File: config.mk
export PLATFORM = ihp-sg13g2
export DESIGN_NAME = div_unit_seq
export DESIGN_NICKNAME = d
export VERILOG_FILES = /design/src/rtl/div_unit_seq.sv
export SDC_FILE = /design/constraint.sdc
export NUM_CORES = 1
export LEC_CHECK = 0
export ABC_AREA = 1
export BUFFER_PORTS_ARGS = -buffer_cell sg13g2_buf_2
export CORE_UTILIZATION = 40
export DETAILED_ROUTE_END_ITERATION = 6
export GPL_TIMING_DRIVEN = 1
export PLACE_DENSITY = 0.65
export REMOVE_ABC_BUFFERS = 1
export SETUP_SLACK_MARGIN = 0.4
export SYNTH_ARGS = -nofsm -noshare
export SYNTH_HDL_FRONTEND = slang
export SYNTH_SLANG_ARGS = --single-unit
File: constraint.sdc
create_clock -name CLK -period 4 [get_ports CLK]
set_clock_uncertainty 0.2 [all_clocks]
set_input_delay 0.8 -clock CLK [delete_from_list [all_inputs] [get_ports CLK]]
set_output_delay 0.8 -clock CLK [all_outputs]
set_load 0.02 [all_outputs]
File: src/rtl/div_unit_seq.sv
// Iterative radix-2 restoring divide/remainder unit for DIV, DIVU, REM, REMU.
// One quotient bit per clock. START/BUSY/DONE handshake; RESULT is held
// until the next completion.
module div_unit_seq #(
  parameter int XLEN = 32
) (
  input  logic            CLK,
  input  logic            RESET,
  input  logic            START,
  input  logic [1:0]      SELECT,
  input  logic [XLEN-1:0] DATA1,
  input  logic [XLEN-1:0] DATA2,
  output logic            BUSY,
  output logic            DONE,
  output logic [XLEN-1:0] RESULT
);

  localparam int CW = $clog2(XLEN);

  typedef enum logic [1:0] {IDLE, RUN, FIX, ZERO} state_e;

  state_e            state_q, state_d;
  logic [CW-1:0]     cnt_q, cnt_d;
  logic [XLEN-1:0]   rem_q, rem_d;     // partial remainder
  logic [XLEN-1:0]   quo_q, quo_d;     // dividend shifting out / quotient shifting in
  logic [XLEN-1:0]   dvs_q, dvs_d;     // |divisor|
  logic [1:0]        sel_q, sel_d;
  logic              nq_q, nq_d;       // negate quotient at the end
  logic              nr_q, nr_d;       // negate remainder at the end
  logic              busy_q, busy_d;
  logic              done_q, done_d;
  logic [XLEN-1:0]   result_q, result_d;

  // Working values shared by the accept and iterate paths
  logic              is_signed;
  logic [XLEN-1:0]   a_abs, b_abs;
  logic [XLEN:0]     shifted;          // 33-bit partial remainder after shift
  logic              fits;
  logic [XLEN-1:0]   q_fix, r_fix;

  assign is_signed = ~SELECT[0];
  assign a_abs     = (is_signed && DATA1[XLEN-1]) ? ('0 - DATA1) : DATA1;
  assign b_abs     = (is_signed && DATA2[XLEN-1]) ? ('0 - DATA2) : DATA2;
  assign shifted   = {rem_q, quo_q[XLEN-1]};
  assign fits      = (shifted >= {1'b0, dvs_q});
  assign q_fix     = nq_q ? ('0 - quo_q) : quo_q;
  assign r_fix     = nr_q ? ('0 - rem_q) : rem_q;

  // Next-state and datapath for the IDLE/RUN/FIX/ZERO sequencer
  always_comb begin
    state_d  = state_q;
    cnt_d    = cnt_q;
    rem_d    = rem_q;
    quo_d    = quo_q;
    dvs_d    = dvs_q;
    sel_d    = sel_q;
    nq_d     = nq_q;
    nr_d     = nr_q;
    busy_d   = busy_q;
    done_d   = 1'b0;
    result_d = result_q;
    case (state_q)
      IDLE: begin
        if (START) begin
          sel_d  = SELECT;
          nq_d   = is_signed & (DATA1[XLEN-1] ^ DATA2[XLEN-1]);
          nr_d   = is_signed & DATA1[XLEN-1];
          rem_d  = '0;
          dvs_d  = b_abs;
          busy_d = 1'b1;
          if (DATA2 == '0) begin
            // raw dividend kept so REM/REMU by zero return it untouched
            quo_d   = DATA1;
            state_d = ZERO;
          end else begin
            quo_d   = a_abs;
            cnt_d   = CW'(XLEN - 1);
            state_d = RUN;
          end
        end
      end
      RUN: begin
        if (fits) begin
          rem_d = XLEN'(shifted - {1'b0, dvs_q});
          quo_d = {quo_q[XLEN-2:0], 1'b1};
        end else begin
          rem_d = shifted[XLEN-1:0];
          quo_d = {quo_q[XLEN-2:0], 1'b0};
        end
        if (cnt_q == '0) state_d = FIX;
        else             cnt_d   = cnt_q - 1'b1;
      end
      FIX: begin
        result_d = sel_q[1] ? r_fix : q_fix;
        done_d   = 1'b1;
        busy_d   = 1'b0;
        state_d  = IDLE;
      end
      ZERO: begin
        result_d = sel_q[1] ? quo_q : '1;
        done_d   = 1'b1;
        busy_d   = 1'b0;
        state_d  = IDLE;
      end
      default: state_d = IDLE;
    endcase
  end

  // State and registered outputs; async reset aborts any in-flight op
  always_ff @(posedge CLK or negedge RESET) begin
    if (!RESET) begin
      state_q  <= IDLE;
      cnt_q    <= '0;
      rem_q    <= '0;
      quo_q    <= '0;
      dvs_q    <= '0;
      sel_q    <= '0;
      nq_q     <= 1'b0;
      nr_q     <= 1'b0;
      busy_q   <= 1'b0;
      done_q   <= 1'b0;
      result_q <= '0;
    end else begin
      state_q  <= state_d;
      cnt_q    <= cnt_d;
      rem_q    <= rem_d;
      quo_q    <= quo_d;
      dvs_q    <= dvs_d;
      sel_q    <= sel_d;
      nq_q     <= nq_d;
      nr_q     <= nr_d;
      busy_q   <= busy_d;
      done_q   <= done_d;
      result_q <= result_d;
    end
  end

  assign BUSY   = busy_q;
  assign DONE   = done_q;
  assign RESULT = result_q;

endmodule

# Word level (Yosys, flattened, before mapping)
# Cells that the tools add are included.
# W data, S select, Z words.
[word_totals]
in_bits = 69
output_inout_bits = 34
regBits = 141
[classes]
n_addsub = 6
n_eq_ne = 7
bitwise = 4
n_reduce_logical = 14
order_cmp = 1
muxes = 25
[ops]
columns = ["op", "count"]
rows = [
  ["$mux W32", 10],
  ["$pmux W32 S2", 3],
  ["$sub A1 B32 Y32 const A", 4],
  ["$ge A33 B32 Y1", 1],
  ["$logic_not A32 Y1", 1],
  ["$sub A32 B32 Y32", 1],
  ["$mux W5", 3],
  ["$pmux W5 S2", 1],
  ["$ne A2 B2 Y1 const B", 4],
  ["$reduce_and A2 Y1", 4],
  ["$mux W2", 3],
  ["$pmux W2 S3", 1],
  ["$reduce_bool A2 Y1", 3],
  ["$logic_not A5 Y1", 1],
  ["$sub A5 B1 Y5 const B", 1],
  ["$eq A2 B2 Y1 const B", 2],
  ["$reduce_and A4 Y1", 1],
  ["$mux W1", 3],
  ["$and A1 B1 Y1", 2],
  ["$eq A2 B1 Y1 const B", 1],
  ["$logic_and A1 B1 Y1", 2],
  ["$logic_not A2 Y1", 1],
  ["$pmux W1 S2", 1],
  ["$reduce_or A2 Y1", 1],
  ["2 further kinds", 2],
]

# Depth between registers and ports, before layout
# Gate-level depths: netlist of run 1.
[depth]
ltp_word = 6
mapped_depth = 40

# Worst setup path after synthesis of run 1
# No wires, ideal clock.
[synth_timing]
path_kind = "input to register"
startpoint = "in DATA2[2]"
endpoint = "reg quo_q[4]"
n_path_buf = 2
setup_ns = 0.127
required_ns = 3.673
arrival_ns = 3.400
cell_stages = 35
setup_slack_ns = 0.273
path_cell_list = "inv_1 -> nand3_1 -> nand2b_1 -> nor2_1 -> nand2b_1 -> nor2_2 -> nand3b_1 -> nor2_2 -> nand2b_1 -> nor2_2 -> nand3b_1 -> nor2_1 -> nand2b_1 -> nor2_2 -> nand2b_2 -> nor3_2 -> nand2b_1 -> nor2_1 -> nand2b_2 -> nor2_1 -> inv_1 -> nor2_2 -> inv_1 -> nor3_2 -> nand2b_1 -> nor2_2 -> nand4_1 -> and2_1 -> buf_4 -> buf_4 -> nand2_1 -> a21oi_1 -> o21ai_1 -> nand3_1 -> o21ai_1"
[synth_lines]
columns = ["item", "line", "rtl"]
rows = [
  ["from (decl)", "12", "input logic [XLEN-1:0] DATA2,"],
  ["to (signal assigned)", "127", "quo_q <= quo_d;"],
  ["to (decl)", "25", "logic [XLEN-1:0] quo_q, quo_d;"],
]

# Worst setup path in the final report of run 1
[layout_timing]
startpoint = "in DATA2[1]"
endpoint = "reg dvs_q[14]"
[layout_between]
elab_chain_len = 2
[layout_rtl]
columns = ["item", "line", "rtl"]
rows = [
  ["$sub A1 B32 Y32", "43", "assign b_abs = (is_signed && DATA2[XLEN-1]) ? ('0 - DATA2) : DATA2;"],
  ["$mux W32", "43", ""],
  ["to (signal assigned)", "128", "dvs_q <= dvs_d;"],
  ["to (decl)", "26", "logic [XLEN-1:0] dvs_q, dvs_d;"],
]
# Every way passes these cells.
# A chain may end at the register's enable or synchronous reset.

==> flow_metrics.env, run 1 <==
export IMPL_synthXorXnorAreaFrac_pct=7.38
export IMPL_min_path_type="flop to flop"
export IMPL_critPathCaptureType="flop"
export IMPL_synth_distinct_cells=36
export IMPL_critical_path_max_stage_delay_ps=150
export IMPL_r2r_cells=31
export IMPL_slew_violations=0
export IMPL_arrival_ps=4250
export IMPL_drv_fanout=1
export IMPL_die_w_um=252
export IMPL_failed_checks="fanout limit, setup timing"
export IMPL_finalWirelength_um=46400
export IMPL_coreArea_sq_um=46700
export IMPL_dpl_cell_count=1662
export IMPL_cts_made_buffers=49
export IMPL_ys_ff_latch=140
export IMPL_power_frac_clock_pct=18.6
export IMPL_avgViaCountPerCell=5.81
export IMPL_crit_path_end="dvs_q[14]$_DFFE_PN0P_"
export IMPL_wl_per_cell_um=24.1
export IMPL_cts_root_buf="buf_8"
export IMPL_drc=0
export IMPL_htree_levels=5
export IMPL_slew_headroom_pct=87.2
export IMPL_path_class="primary input to flop"
export IMPL_r2r_end="RESULT[31]$_DFFE_PN0P_"
export IMPL_synthSimpleGateAreaFrac_pct=26.2
export IMPL_rows=57
export IMPL_final_setup_worst_slack_ps=-199
export IMPL_slowest_stage="nand3b_1"
export IMPL_drive_gt1_share_pct=18.0
export IMPL_firstDrtPassIters=5
export IMPL_num_io_pins=103
export IMPL_leakage_nw=1590
export IMPL_required_ps=4050
export IMPL_reg2reg_from="rem_q[0]$_DFFE_PN0P_"
export IMPL_p_comb_share_pct=45.3
export IMPL_cts_tree="done"
export IMPL_area_growth_pct=26.3
export IMPL_synthMuxAreaShare_pct=0
export IMPL_final_min_clock_period_ps=4200
export IMPL_critPathLaunchType="primary input"
export IMPL_cts_buffer_depth=3
export IMPL_p_int_mw=5.79
export IMPL_reg2reg_slack_ps=450
export IMPL_grt_max_degree=17
export IMPL_final_cells=1925
export IMPL_p_switching_mw=3.54
export IMPL_final_hold_violation_count=0
export IMPL_drt_initial_drc_count=594
export IMPL_status="complete, but fails checks"
export IMPL_chipHeight_um=252
export IMPL_fin_hold_ws_ps=85.3
export IMPL_startpoint="DATA2[1]"
export IMPL_dp_hpwl_um=32800
export IMPL_cts_sinks=140
export IMPL_worstPathMaxFanout=2
export IMPL_start_util_pct=40.4
export IMPL_grt_pass1_wl_um=69200
export IMPL_num_antenna_cells=0
export IMPL_timing_fmax_mhz=238
export IMPL_overflow=0
export IMPL_synth_comb_area_leader="simple AND/OR/NAND/NOR gates"
export IMPL_seqPwrFrac_pct=36.2
export IMPL_setup_viol=5
export IMPL_via_count=11200
export IMPL_hold_buffers=0
export IMPL_drtAntennaViolNets=0
export IMPL_gp_congestion=0.514
export IMPL_syn_inst=1477
export IMPL_cts_clk_slew_worst_paths_ps=30
export IMPL_yosysWarnings=1
export IMPL_synth_area_sq_um=18900
export IMPL_finalNetCount=1984
export IMPL_path_common_cell="buf_1"
export IMPL_taps=0
export IMPL_tightest_slew_ps=321
export IMPL_worstSkewPairLatency_ps=380
export IMPL_fin_crit_sh_pct=105
export IMPL_syn_avg_cell_area_sq_um=12.8
export IMPL_ir_drop_v=0.0106
export IMPL_maxCapViolCount=0
export IMPL_grt_pass1_vias=11000
export IMPL_antenna_found_initial=0
export IMPL_grt_use_total_pct=9.07
export IMPL_pwr_density_cell_nw_per_um2=391
export IMPL_rsz0062_at_grt="true"
export IMPL_die_area_sq_um=63600
export IMPL_io_buffers=102
export IMPL_yosysSeqAreaShare_pct=36.3
export IMPL_synth_compound_area_share_pct=19.1
export IMPL_switching_share_pct=37.9
==> routing by layer <==
metal / GRT usage (%) / wire (um) / vias to the layer above
Metal1: - / - / 5796
Metal3: 16.0 / 22000 / 340
Metal2: 20.5 / 22200 / 5039
Metal4: 0.190 / 2190 / 9
Metal5: 0 / 56 / -
==> cell usage after synthesis <==
master / count / area [sq um]
nor2_2: 23 / 250
nand4_1: 2 / 21.8
nor2_1: 135 / 980
nor3_2: 3 / 49.0
a22oi_1: 17 / 184
nor2b_1: 15 / 136
buf_2: 8 / 72.6
nand2_1: 239 / 1730
nand2b_1: 30 / 272
or3_2: 1 / 14.5
nand2_2: 5 / 54.4
xor2_1: 16 / 232
buf_1: 36 / 261
nand3_1: 94 / 853
nor3_1: 8 / 72.6
nand3b_1: 24 / 305
inv_2: 13 / 94.3
o21ai_1: 225 / 2040
dfrbpq_1: 140 / 6860
dlygate4sd2_1: 3 / 43.5
a221oi_1: 2 / 29.0
nand2b_2: 2 / 29.0
buf_16: 2 / 90.7
or2_1: 1 / 9.07
a21o_1: 6 / 76.2
and3_1: 6 / 76.2
buf_4: 23 / 334
a21oi_2: 2 / 29.0
nor4_2: 2 / 43.5
and2_1: 3 / 27.2
a21oi_1: 138 / 1250
buf_8: 13 / 307
inv_4: 1 / 10.9
inv_1: 158 / 860
xnor2_1: 80 / 1160
or2_2: 1 / 10.9
==> per-stage QoR <==
stage                     setup TNS [ps]  setup slack, ps  power (mW)  area [sq um]  utilization [%]
final                               -490             -199        9.33         23800             51.0
after floorplan                        0              106        5.97         17800                -
after global routing               -7630             -313        10.0         23800             51.0
after detailed placement           -2620             -173        7.23         20000             42.7
after CTS                              0              358        9.03         22400             48.0
after global placement              -118            -26.0        7.15         20000             42.7
==> what timing repair did <==
item,CTS,global route
pin swaps,13,76
endpoints found under the setup margin,53,81
gates cloned,0,0
endpoints found under the hold margin,0,0
resized for setup,17,152
setup buffers,115,87
==> critical path: cells and delay by family <==
kind            cells  cell delay, ps
xor+xnor            1             110
compound gates      1              60
simple gates       11            1060
buf+inv            32            2200
==> kinds of logic (layout without fill, tap and decap cells) <==
kind of cell           count (synthesis)  after routing
AND/OR/NAND/NOR                      594            594
AO/OA/AOI/OAI                        390            390
buffers and inverters                257            705
flip-flops                           140            140
XOR/XNOR                              96             96
==> worst min path at each step <==
stage,start,slack [ps],depth (start not counted),end
after global placement,RESULT[14]$_DFFE_PN0P_,80,2,RESULT[14]$_DFFE_PN0P_
after floorplan,cnt_q[4]$_DFFE_PN0P_,70,2,cnt_q[4]$_DFFE_PN0P_
after detailed placement,RESULT[15]$_DFFE_PN0P_,80,2,RESULT[15]$_DFFE_PN0P_
after CTS,RESULT[15]$_DFFE_PN0P_,90,2,RESULT[15]$_DFFE_PN0P_
after global routing,RESULT[19]$_DFFE_PN0P_,100,2,RESULT[19]$_DFFE_PN0P_
final,RESULT[19]$_DFFE_PN0P_,90,2,RESULT[19]$_DFFE_PN0P_
==> cell usage in the layout, fill, tap and decap left out <==
cell type    n
a21oi_1    133
nand3_1     94
inv_4        3
inv_8        1
nor4_2       2
or3_2        1
or2_2        1
nand2_1    198
nor2b_1     15
o21ai_1    225
buf_8       43
xnor2_1     80
inv_2       23
a21o_1       6
a221oi_1     2
nor2_2      46
and3_1       6
nor3_1       8
nand2_2     46
nor2_1     112
buf_4        1
and2_1       2
or2_1        1
a21oi_2      7
nand4_1      2
buf_2      136
nand2b_2     4
nand2b_1    28
a22oi_1     17
xor2_1      16
buf_1      316
inv_1      157
nand3b_1    24
and2_2       1
dfrbpq_2     4
nor3_2       3
buf_16      25
dfrbpq_1   136
==> sequential cells by signal (all words and copies together) (netlist names) <==
name     flops
cnt_q        5
rem_q       32
BUSY         1
nq_q         1
RESULT      32
state_q      2
dvs_q       32
quo_q       32
nr_q         1
sel_q        1
DONE         1
==> area by class of cell <==
class	count	area (sq um)
repair buffers	472	4190
clock inverters	12	65.3
inverters	172	1010
clock buffers	49	1500
fillers	2723	22900
flip-flops and latches	140	6870
multi-input cells	1080	10200
==> power groups by stage <==
stage / combinational [mW] / sequential (mW) / clock [mW]
after floorplan: 2.59 / 3.38 / 0
after global placement: 3.79 / 3.36 / 0
after detailed placement: 3.85 / 3.38 / 0
after CTS: 3.92 / 3.37 / 1.74
after global routing: 4.74 / 3.45 / 1.82
final: 4.22 / 3.37 / 1.73
No activity file was read; power rests on OpenSTA's default activity.
==> run 2: changes to the inputs <==
--- a/config.mk
+++ b/config.mk
@@ -6,11 +6,11 @@
 export NUM_CORES = 1
 export LEC_CHECK = 0
 export ABC_AREA = 1
-export BUFFER_PORTS_ARGS = -buffer_cell sg13g2_buf_2
 export CORE_UTILIZATION = 40
 export DETAILED_ROUTE_END_ITERATION = 6
+export DONT_BUFFER_PORTS = 1
 export GPL_TIMING_DRIVEN = 1
-export PLACE_DENSITY = 0.65
+export PLACE_DENSITY = 0.62
 export REMOVE_ABC_BUFFERS = 1
 export SETUP_SLACK_MARGIN = 0.4
 export SYNTH_ARGS = -nofsm -noshare
==> flow_metrics.env, run 2 (synthesized netlist as in run 1, its figures left out) <==
export IMPL_status="complete, but fails checks"
export IMPL_failed_checks="fanout limit"
export IMPL_final_min_clock_period_ps=3680
export IMPL_maxCapViolCount=0
export IMPL_grt_pass1_wl_um=64500
export IMPL_grt_pass1_vias=9894
export IMPL_antenna_found_initial=0
export IMPL_setup_tns_final_ps=0
export IMPL_rows=57
export IMPL_area_growth_pct=14.1
export IMPL_path_common_cell="buf_1"
export IMPL_leakage_nw=1690
export IMPL_die_area_sq_um=63600
export IMPL_io_buffers=0
export IMPL_wl_per_cell_um=25.3
export IMPL_worstSkewPairLatency_ps=380
export IMPL_cts_made_buffers=49
export IMPL_final_util_pct=46.1
export IMPL_grt_use_total_pct=8.49
export IMPL_drtAntennaViolNets=0
export IMPL_critPathCaptureType="flop"
export IMPL_cts_tree="done"
export IMPL_die_w_um=252
export IMPL_grt_max_degree=141
export IMPL_fin_crit_sh_pct=92.0
export IMPL_critPathLaunchType="primary input"
export IMPL_finalWirelength_um=42200
export IMPL_num_io_pins=103
export IMPL_setup_viol=0
export IMPL_taps=0
export IMPL_final_hold_violation_count=0
export IMPL_gp_congestion=0.491
export IMPL_drc=0
export IMPL_coreArea_sq_um=46700
export IMPL_num_antenna_cells=0
export IMPL_dp_hpwl_um=31800
export IMPL_worstPathMaxFanout=2
export IMPL_cts_buffer_depth=3
export IMPL_cts_clk_slew_worst_paths_ps=30
export IMPL_arrival_ps=3730
export IMPL_final_common_cell="o21ai_1"
export IMPL_drv_fanout=1
export IMPL_avgViaCountPerCell=6.08
export IMPL_layout_common_cells="o21ai_1, nand2_1, buf_1, inv_1"
export IMPL_ir_drop_v=0.00967
export IMPL_final_area_sq_um=21500
export IMPL_cts_root_buf="buf_8"
export IMPL_critical_path_max_stage_delay_ps=130
export IMPL_min_path_type="flop to flop"
export IMPL_cts_sinks=140
export IMPL_rsz0062_at_grt="true"
export IMPL_timing_fmax_mhz=272
export IMPL_drive_gt1_share_pct=12.6
export IMPL_start_util_pct=40.4
export IMPL_finalNetCount=1727
export IMPL_slew_headroom_pct=87.9
export IMPL_required_ps=4050
export IMPL_tightest_slew_ps=304
export IMPL_slew_violations=0
export IMPL_via_count=10100
export IMPL_slowest_stage="nand2b_1"
export IMPL_htree_levels=5
export IMPL_dpl_instance_area_sq_um=18800
export IMPL_pwr_density_cell_nw_per_um2=426
export IMPL_overflow=0
export IMPL_chipHeight_um=252
export IMPL_fillers=2891
export IMPL_path_class="primary input to flop"
export IMPL_firstDrtPassIters=4
export IMPL_drt_initial_drc_count=587
## run 2: where the power goes
part	switching, mW	internal (mW)
combinational	2.40	1.58
clock	0.527	1.19
sequential	0.510	2.95
total	3.44	5.73
## run 2: final timing paths
kind                            slack [ps]                endpoint  cells past startpoint                  from
worst max-delay path                   320   dvs_q[28]$_DFFE_PN0P_                     39              DATA2[1]
worst min-delay path                   100    cnt_q[4]$_DFFE_PN0P_                      2  cnt_q[4]$_DFFE_PN0P_
worst max register to register         630  RESULT[27]$_DFFE_PN0P_                     33  quo_q[0]$_DFFE_PN0P_
worst min register to register         100    cnt_q[4]$_DFFE_PN0P_                      2  cnt_q[4]$_DFFE_PN0P_
max in group asynchronous             3010   dvs_q[26]$_DFFE_PN0P_                      0                 RESET
min in group asynchronous              340  RESULT[10]$_DFFE_PN0P_                      0                 RESET
## run 2: area by class of cell
type / count / area (sq um) / area share [%]
multi-input cells: 1080 / 10200 / 47.3
flip-flops and latches: 140 / 6870 / 31.9
inverters: 172 / 1020 / 4.72
clock buffers: 49 / 1500 / 6.99
clock inverters: 12 / 65.3 / 0.303
repair buffers: 215 / 1880 / 8.75
## run 2: worst max-delay path: cells and delay by family
| family | cells | cell delay, ps |
|---|---|---|
| AOI/OAI and AO/OA | 1 | 70 |
| buffers and inverters | 14 | 810 |
| and+or+nand+nor | 23 | 1930 |
| xor gates and xnor gates | 1 | 120 |
## run 2: what timing repair did
item                                    4_1_cts  5_1_grt
setup buffers                                19       71
hold buffers                                  0        0
endpoints found under the setup margin       61       80
resized for setup                            15      106
pin swaps                                     6       65
## run 2: metrics by stage
stage                     setup WS (ps)  hold WS [ps]  power [mW]  cells
after floorplan                     106          70.8        5.97   1392
after global placement             -121          84.9        7.05   1517
after detailed placement           -168          94.1        7.13   1517
after CTS                           406          96.3        8.91   1597
after global routing               14.0           104        9.81   1668
final                               320          96.4        9.17   1668
## run 2: metal layers
layer   vias up  track usage [%]  wire length, um
Metal1     5277                -                -
Metal5        -                0               26
Metal3      226             14.7            20200
Metal2     4631             19.5            20500
Metal4        6            0.156             1440
==> run 3: changes to the inputs <==
--- a/config.mk
+++ b/config.mk
@@ -6,11 +6,11 @@
 export NUM_CORES = 1
 export LEC_CHECK = 0
 export ABC_AREA = 1
-export CORE_UTILIZATION = 40
+export CORE_UTILIZATION = 65
 export DETAILED_ROUTE_END_ITERATION = 6
 export DONT_BUFFER_PORTS = 1
 export GPL_TIMING_DRIVEN = 1
-export PLACE_DENSITY = 0.62
+export PLACE_DENSITY = 0.9
 export REMOVE_ABC_BUFFERS = 1
 export SETUP_SLACK_MARGIN = 0.4
 export SYNTH_ARGS = -nofsm -noshare
==> flow_metrics.env, run 3 (synthesized netlist as in run 1, its figures left out) <==
export IMPL_status="complete, but fails checks"
export IMPL_failed_checks="fanout limit, setup timing"
export IMPL_critPathLaunchType="primary input"
export IMPL_cts_sinks=140
export IMPL_p_comb_share_pct=49.1
export IMPL_slew_headroom_pct=88.0
export IMPL_r2r_end="RESULT[31]$_DFFE_PN0P_"
export IMPL_maxCapViolCount=0
export IMPL_power_frac_clock_pct=17.0
export IMPL_p_switching_mw=4.36
export IMPL_required_ps=4020
export IMPL_cts_tree="done"
export IMPL_cts_clk_slew_worst_paths_ps=30
export IMPL_area_growth_pct=28.2
export IMPL_setup_tns_final_ps=-5530
export IMPL_final_hold_violation_count=0
export IMPL_p_int_mw=6.10
export IMPL_via_count=14200
export IMPL_io_buffers=0
export IMPL_dp_hpwl_um=29300
export IMPL_grt_use_total_pct=14.1
export IMPL_ir_drop_v=0.00891
export IMPL_drive_gt1_share_pct=14.0
export IMPL_grt_pass1_wl_um=70000
export IMPL_antenna_found_initial=0
export IMPL_hold_buffers=0
export IMPL_drv_fanout=1
export IMPL_pwr_density_cell_nw_per_um2=432
export IMPL_die_area_sq_um=42200
export IMPL_min_path_type="flop to flop"
export IMPL_final_common_cell="buf_1"
export IMPL_pre_cts_ws_ps=-248
export IMPL_switching_share_pct=41.7
export IMPL_critPathCaptureType="flop"
export IMPL_taps=0
export IMPL_crit_path_end="quo_q[6]$_DFFE_PN0P_"
export IMPL_reg2reg_from="rem_q[0]$_DFFE_PN0P_"
export IMPL_wl_metal3_um=23100
export IMPL_firstDrtPassIters=6
export IMPL_coreArea_sq_um=28300
export IMPL_drc=0
export IMPL_final_setup_worst_slack_ps=-453
export IMPL_final_area_sq_um=24200
export IMPL_rsz0062_at_grt="true"
export IMPL_layout_common_cells="buf_1, o21ai_1, nand2_1, inv_1, dfrbpq_1"
export IMPL_cts_buffer_depth=3
export IMPL_wl_per_cell_um=31.5
export IMPL_seqPwrFrac_pct=33.9
export IMPL_die_w_um=205
export IMPL_tightest_slew_ps=302
export IMPL_reg2reg_slack_ps=-80
export IMPL_cts_root_buf="buf_8"
export IMPL_metal4WireLength_um=13600
export IMPL_slew_violations=0
export IMPL_wl_metal2_um=25300
export IMPL_finalWirelength_um=62400
export IMPL_leakage_nw=500
export IMPL_setup_viol=42
export IMPL_overflow=0
export IMPL_slowest_stage="or3_2"
export IMPL_fin_crit_sh_pct=111
export IMPL_path_class="primary input to flop"
export IMPL_gp_congestion=0.498
export IMPL_chipHeight_um=205
export IMPL_start_util_pct=66.8
export IMPL_cts_made_buffers=49
export IMPL_dpl_instance_area_sq_um=18700
export IMPL_fin_hold_ws_ps=116
export IMPL_avgViaCountPerCell=7.18
export IMPL_r2r_cells=32
export IMPL_drt_initial_drc_count=1952
export IMPL_arrival_ps=4470
export IMPL_grt_max_degree=141
export IMPL_final_min_clock_period_ps=4450
export IMPL_htree_levels=5
export IMPL_timing_fmax_mhz=225
export IMPL_final_cells=1980
export IMPL_num_io_pins=103
export IMPL_startpoint="DATA1[1]"
export IMPL_grt_pass1_vias=10800
export IMPL_num_antenna_cells=0
export IMPL_rows=44
export IMPL_worstSkewPairLatency_ps=390
export IMPL_drtAntennaViolNets=0
export IMPL_path_common_cell="buf_1"
export IMPL_critical_path_max_stage_delay_ps=190
export IMPL_dpl_cell_count=1510
export IMPL_finalNetCount=2039
export IMPL_worstPathMaxFanout=3
run 3: power by group through the flow:
stage / combinational (mW) / clock, mW / sequential, mW
floorplan: 2.59 / 0 / 3.38
global placement: 3.42 / 0 / 3.45
detailed placement: 3.59 / 0 / 3.46
CTS: 3.65 / 1.71 / 3.46
global route: 5.43 / 1.82 / 3.59
finish: 5.14 / 1.77 / 3.55
run 3: how the worst min path moves through the flow:
stage                            end                   from  cells after the start  slack, ps
3_3_place_gp    cnt_q[4]$_DFFE_PN0P_   cnt_q[4]$_DFFE_PN0P_                      2         80
2_1_floorplan   cnt_q[4]$_DFFE_PN0P_   cnt_q[4]$_DFFE_PN0P_                      2         70
4_1_cts         cnt_q[4]$_DFFE_PN0P_   cnt_q[4]$_DFFE_PN0P_                      2        110
5_1_grt        dvs_q[20]$_DFFE_PN0P_  dvs_q[20]$_DFFE_PN0P_                      2        140
3_5_place_dp    cnt_q[4]$_DFFE_PN0P_   cnt_q[4]$_DFFE_PN0P_                      2        100
6_report       dvs_q[14]$_DFFE_PN0P_  dvs_q[14]$_DFFE_PN0P_                      2        120
run 3: worst max-delay path, delay by kind of cell:
kind	cells	cell delay, ps
and+or+nand+nor	6	660
AOI/OAI and AO/OA	3	260
buffers and inverters	39	2720
run 3: layout make-up:
| cell class | instances | area (sq um) |
|---|---|---|
| multi-input cells | 1080 | 10200 |
| flip-flops and latches | 140 | 6870 |
| repair buffers | 527 | 4510 |
| fillers | 814 | 4060 |
| clock buffers | 49 | 1500 |
| inverters | 172 | 1050 |
| clock inverters | 12 | 65.3 |
run 3: layer usage:
layer,GRT usage [%],share of wire (%)
Metal3,20.6,37
Metal2,35.8,41
Metal5,0,0.69
Metal4,1.83,22
run 3: stage by stage:
step           power (mW)  util, %
6_report             10.5     85.7
5_1_grt              10.8     85.7
4_1_cts              8.83     78.0
3_5_place_dp         7.05     66.1
3_3_place_gp         6.87     66.1
2_1_floorplan        5.97        -
run 3: timing repair:
item | in CTS | in global routing
gates resized for setup | 37 | 178
pin swaps | 20 | 62
setup endpoints to repair | 46 | 88
setup buffers | 229 | 180
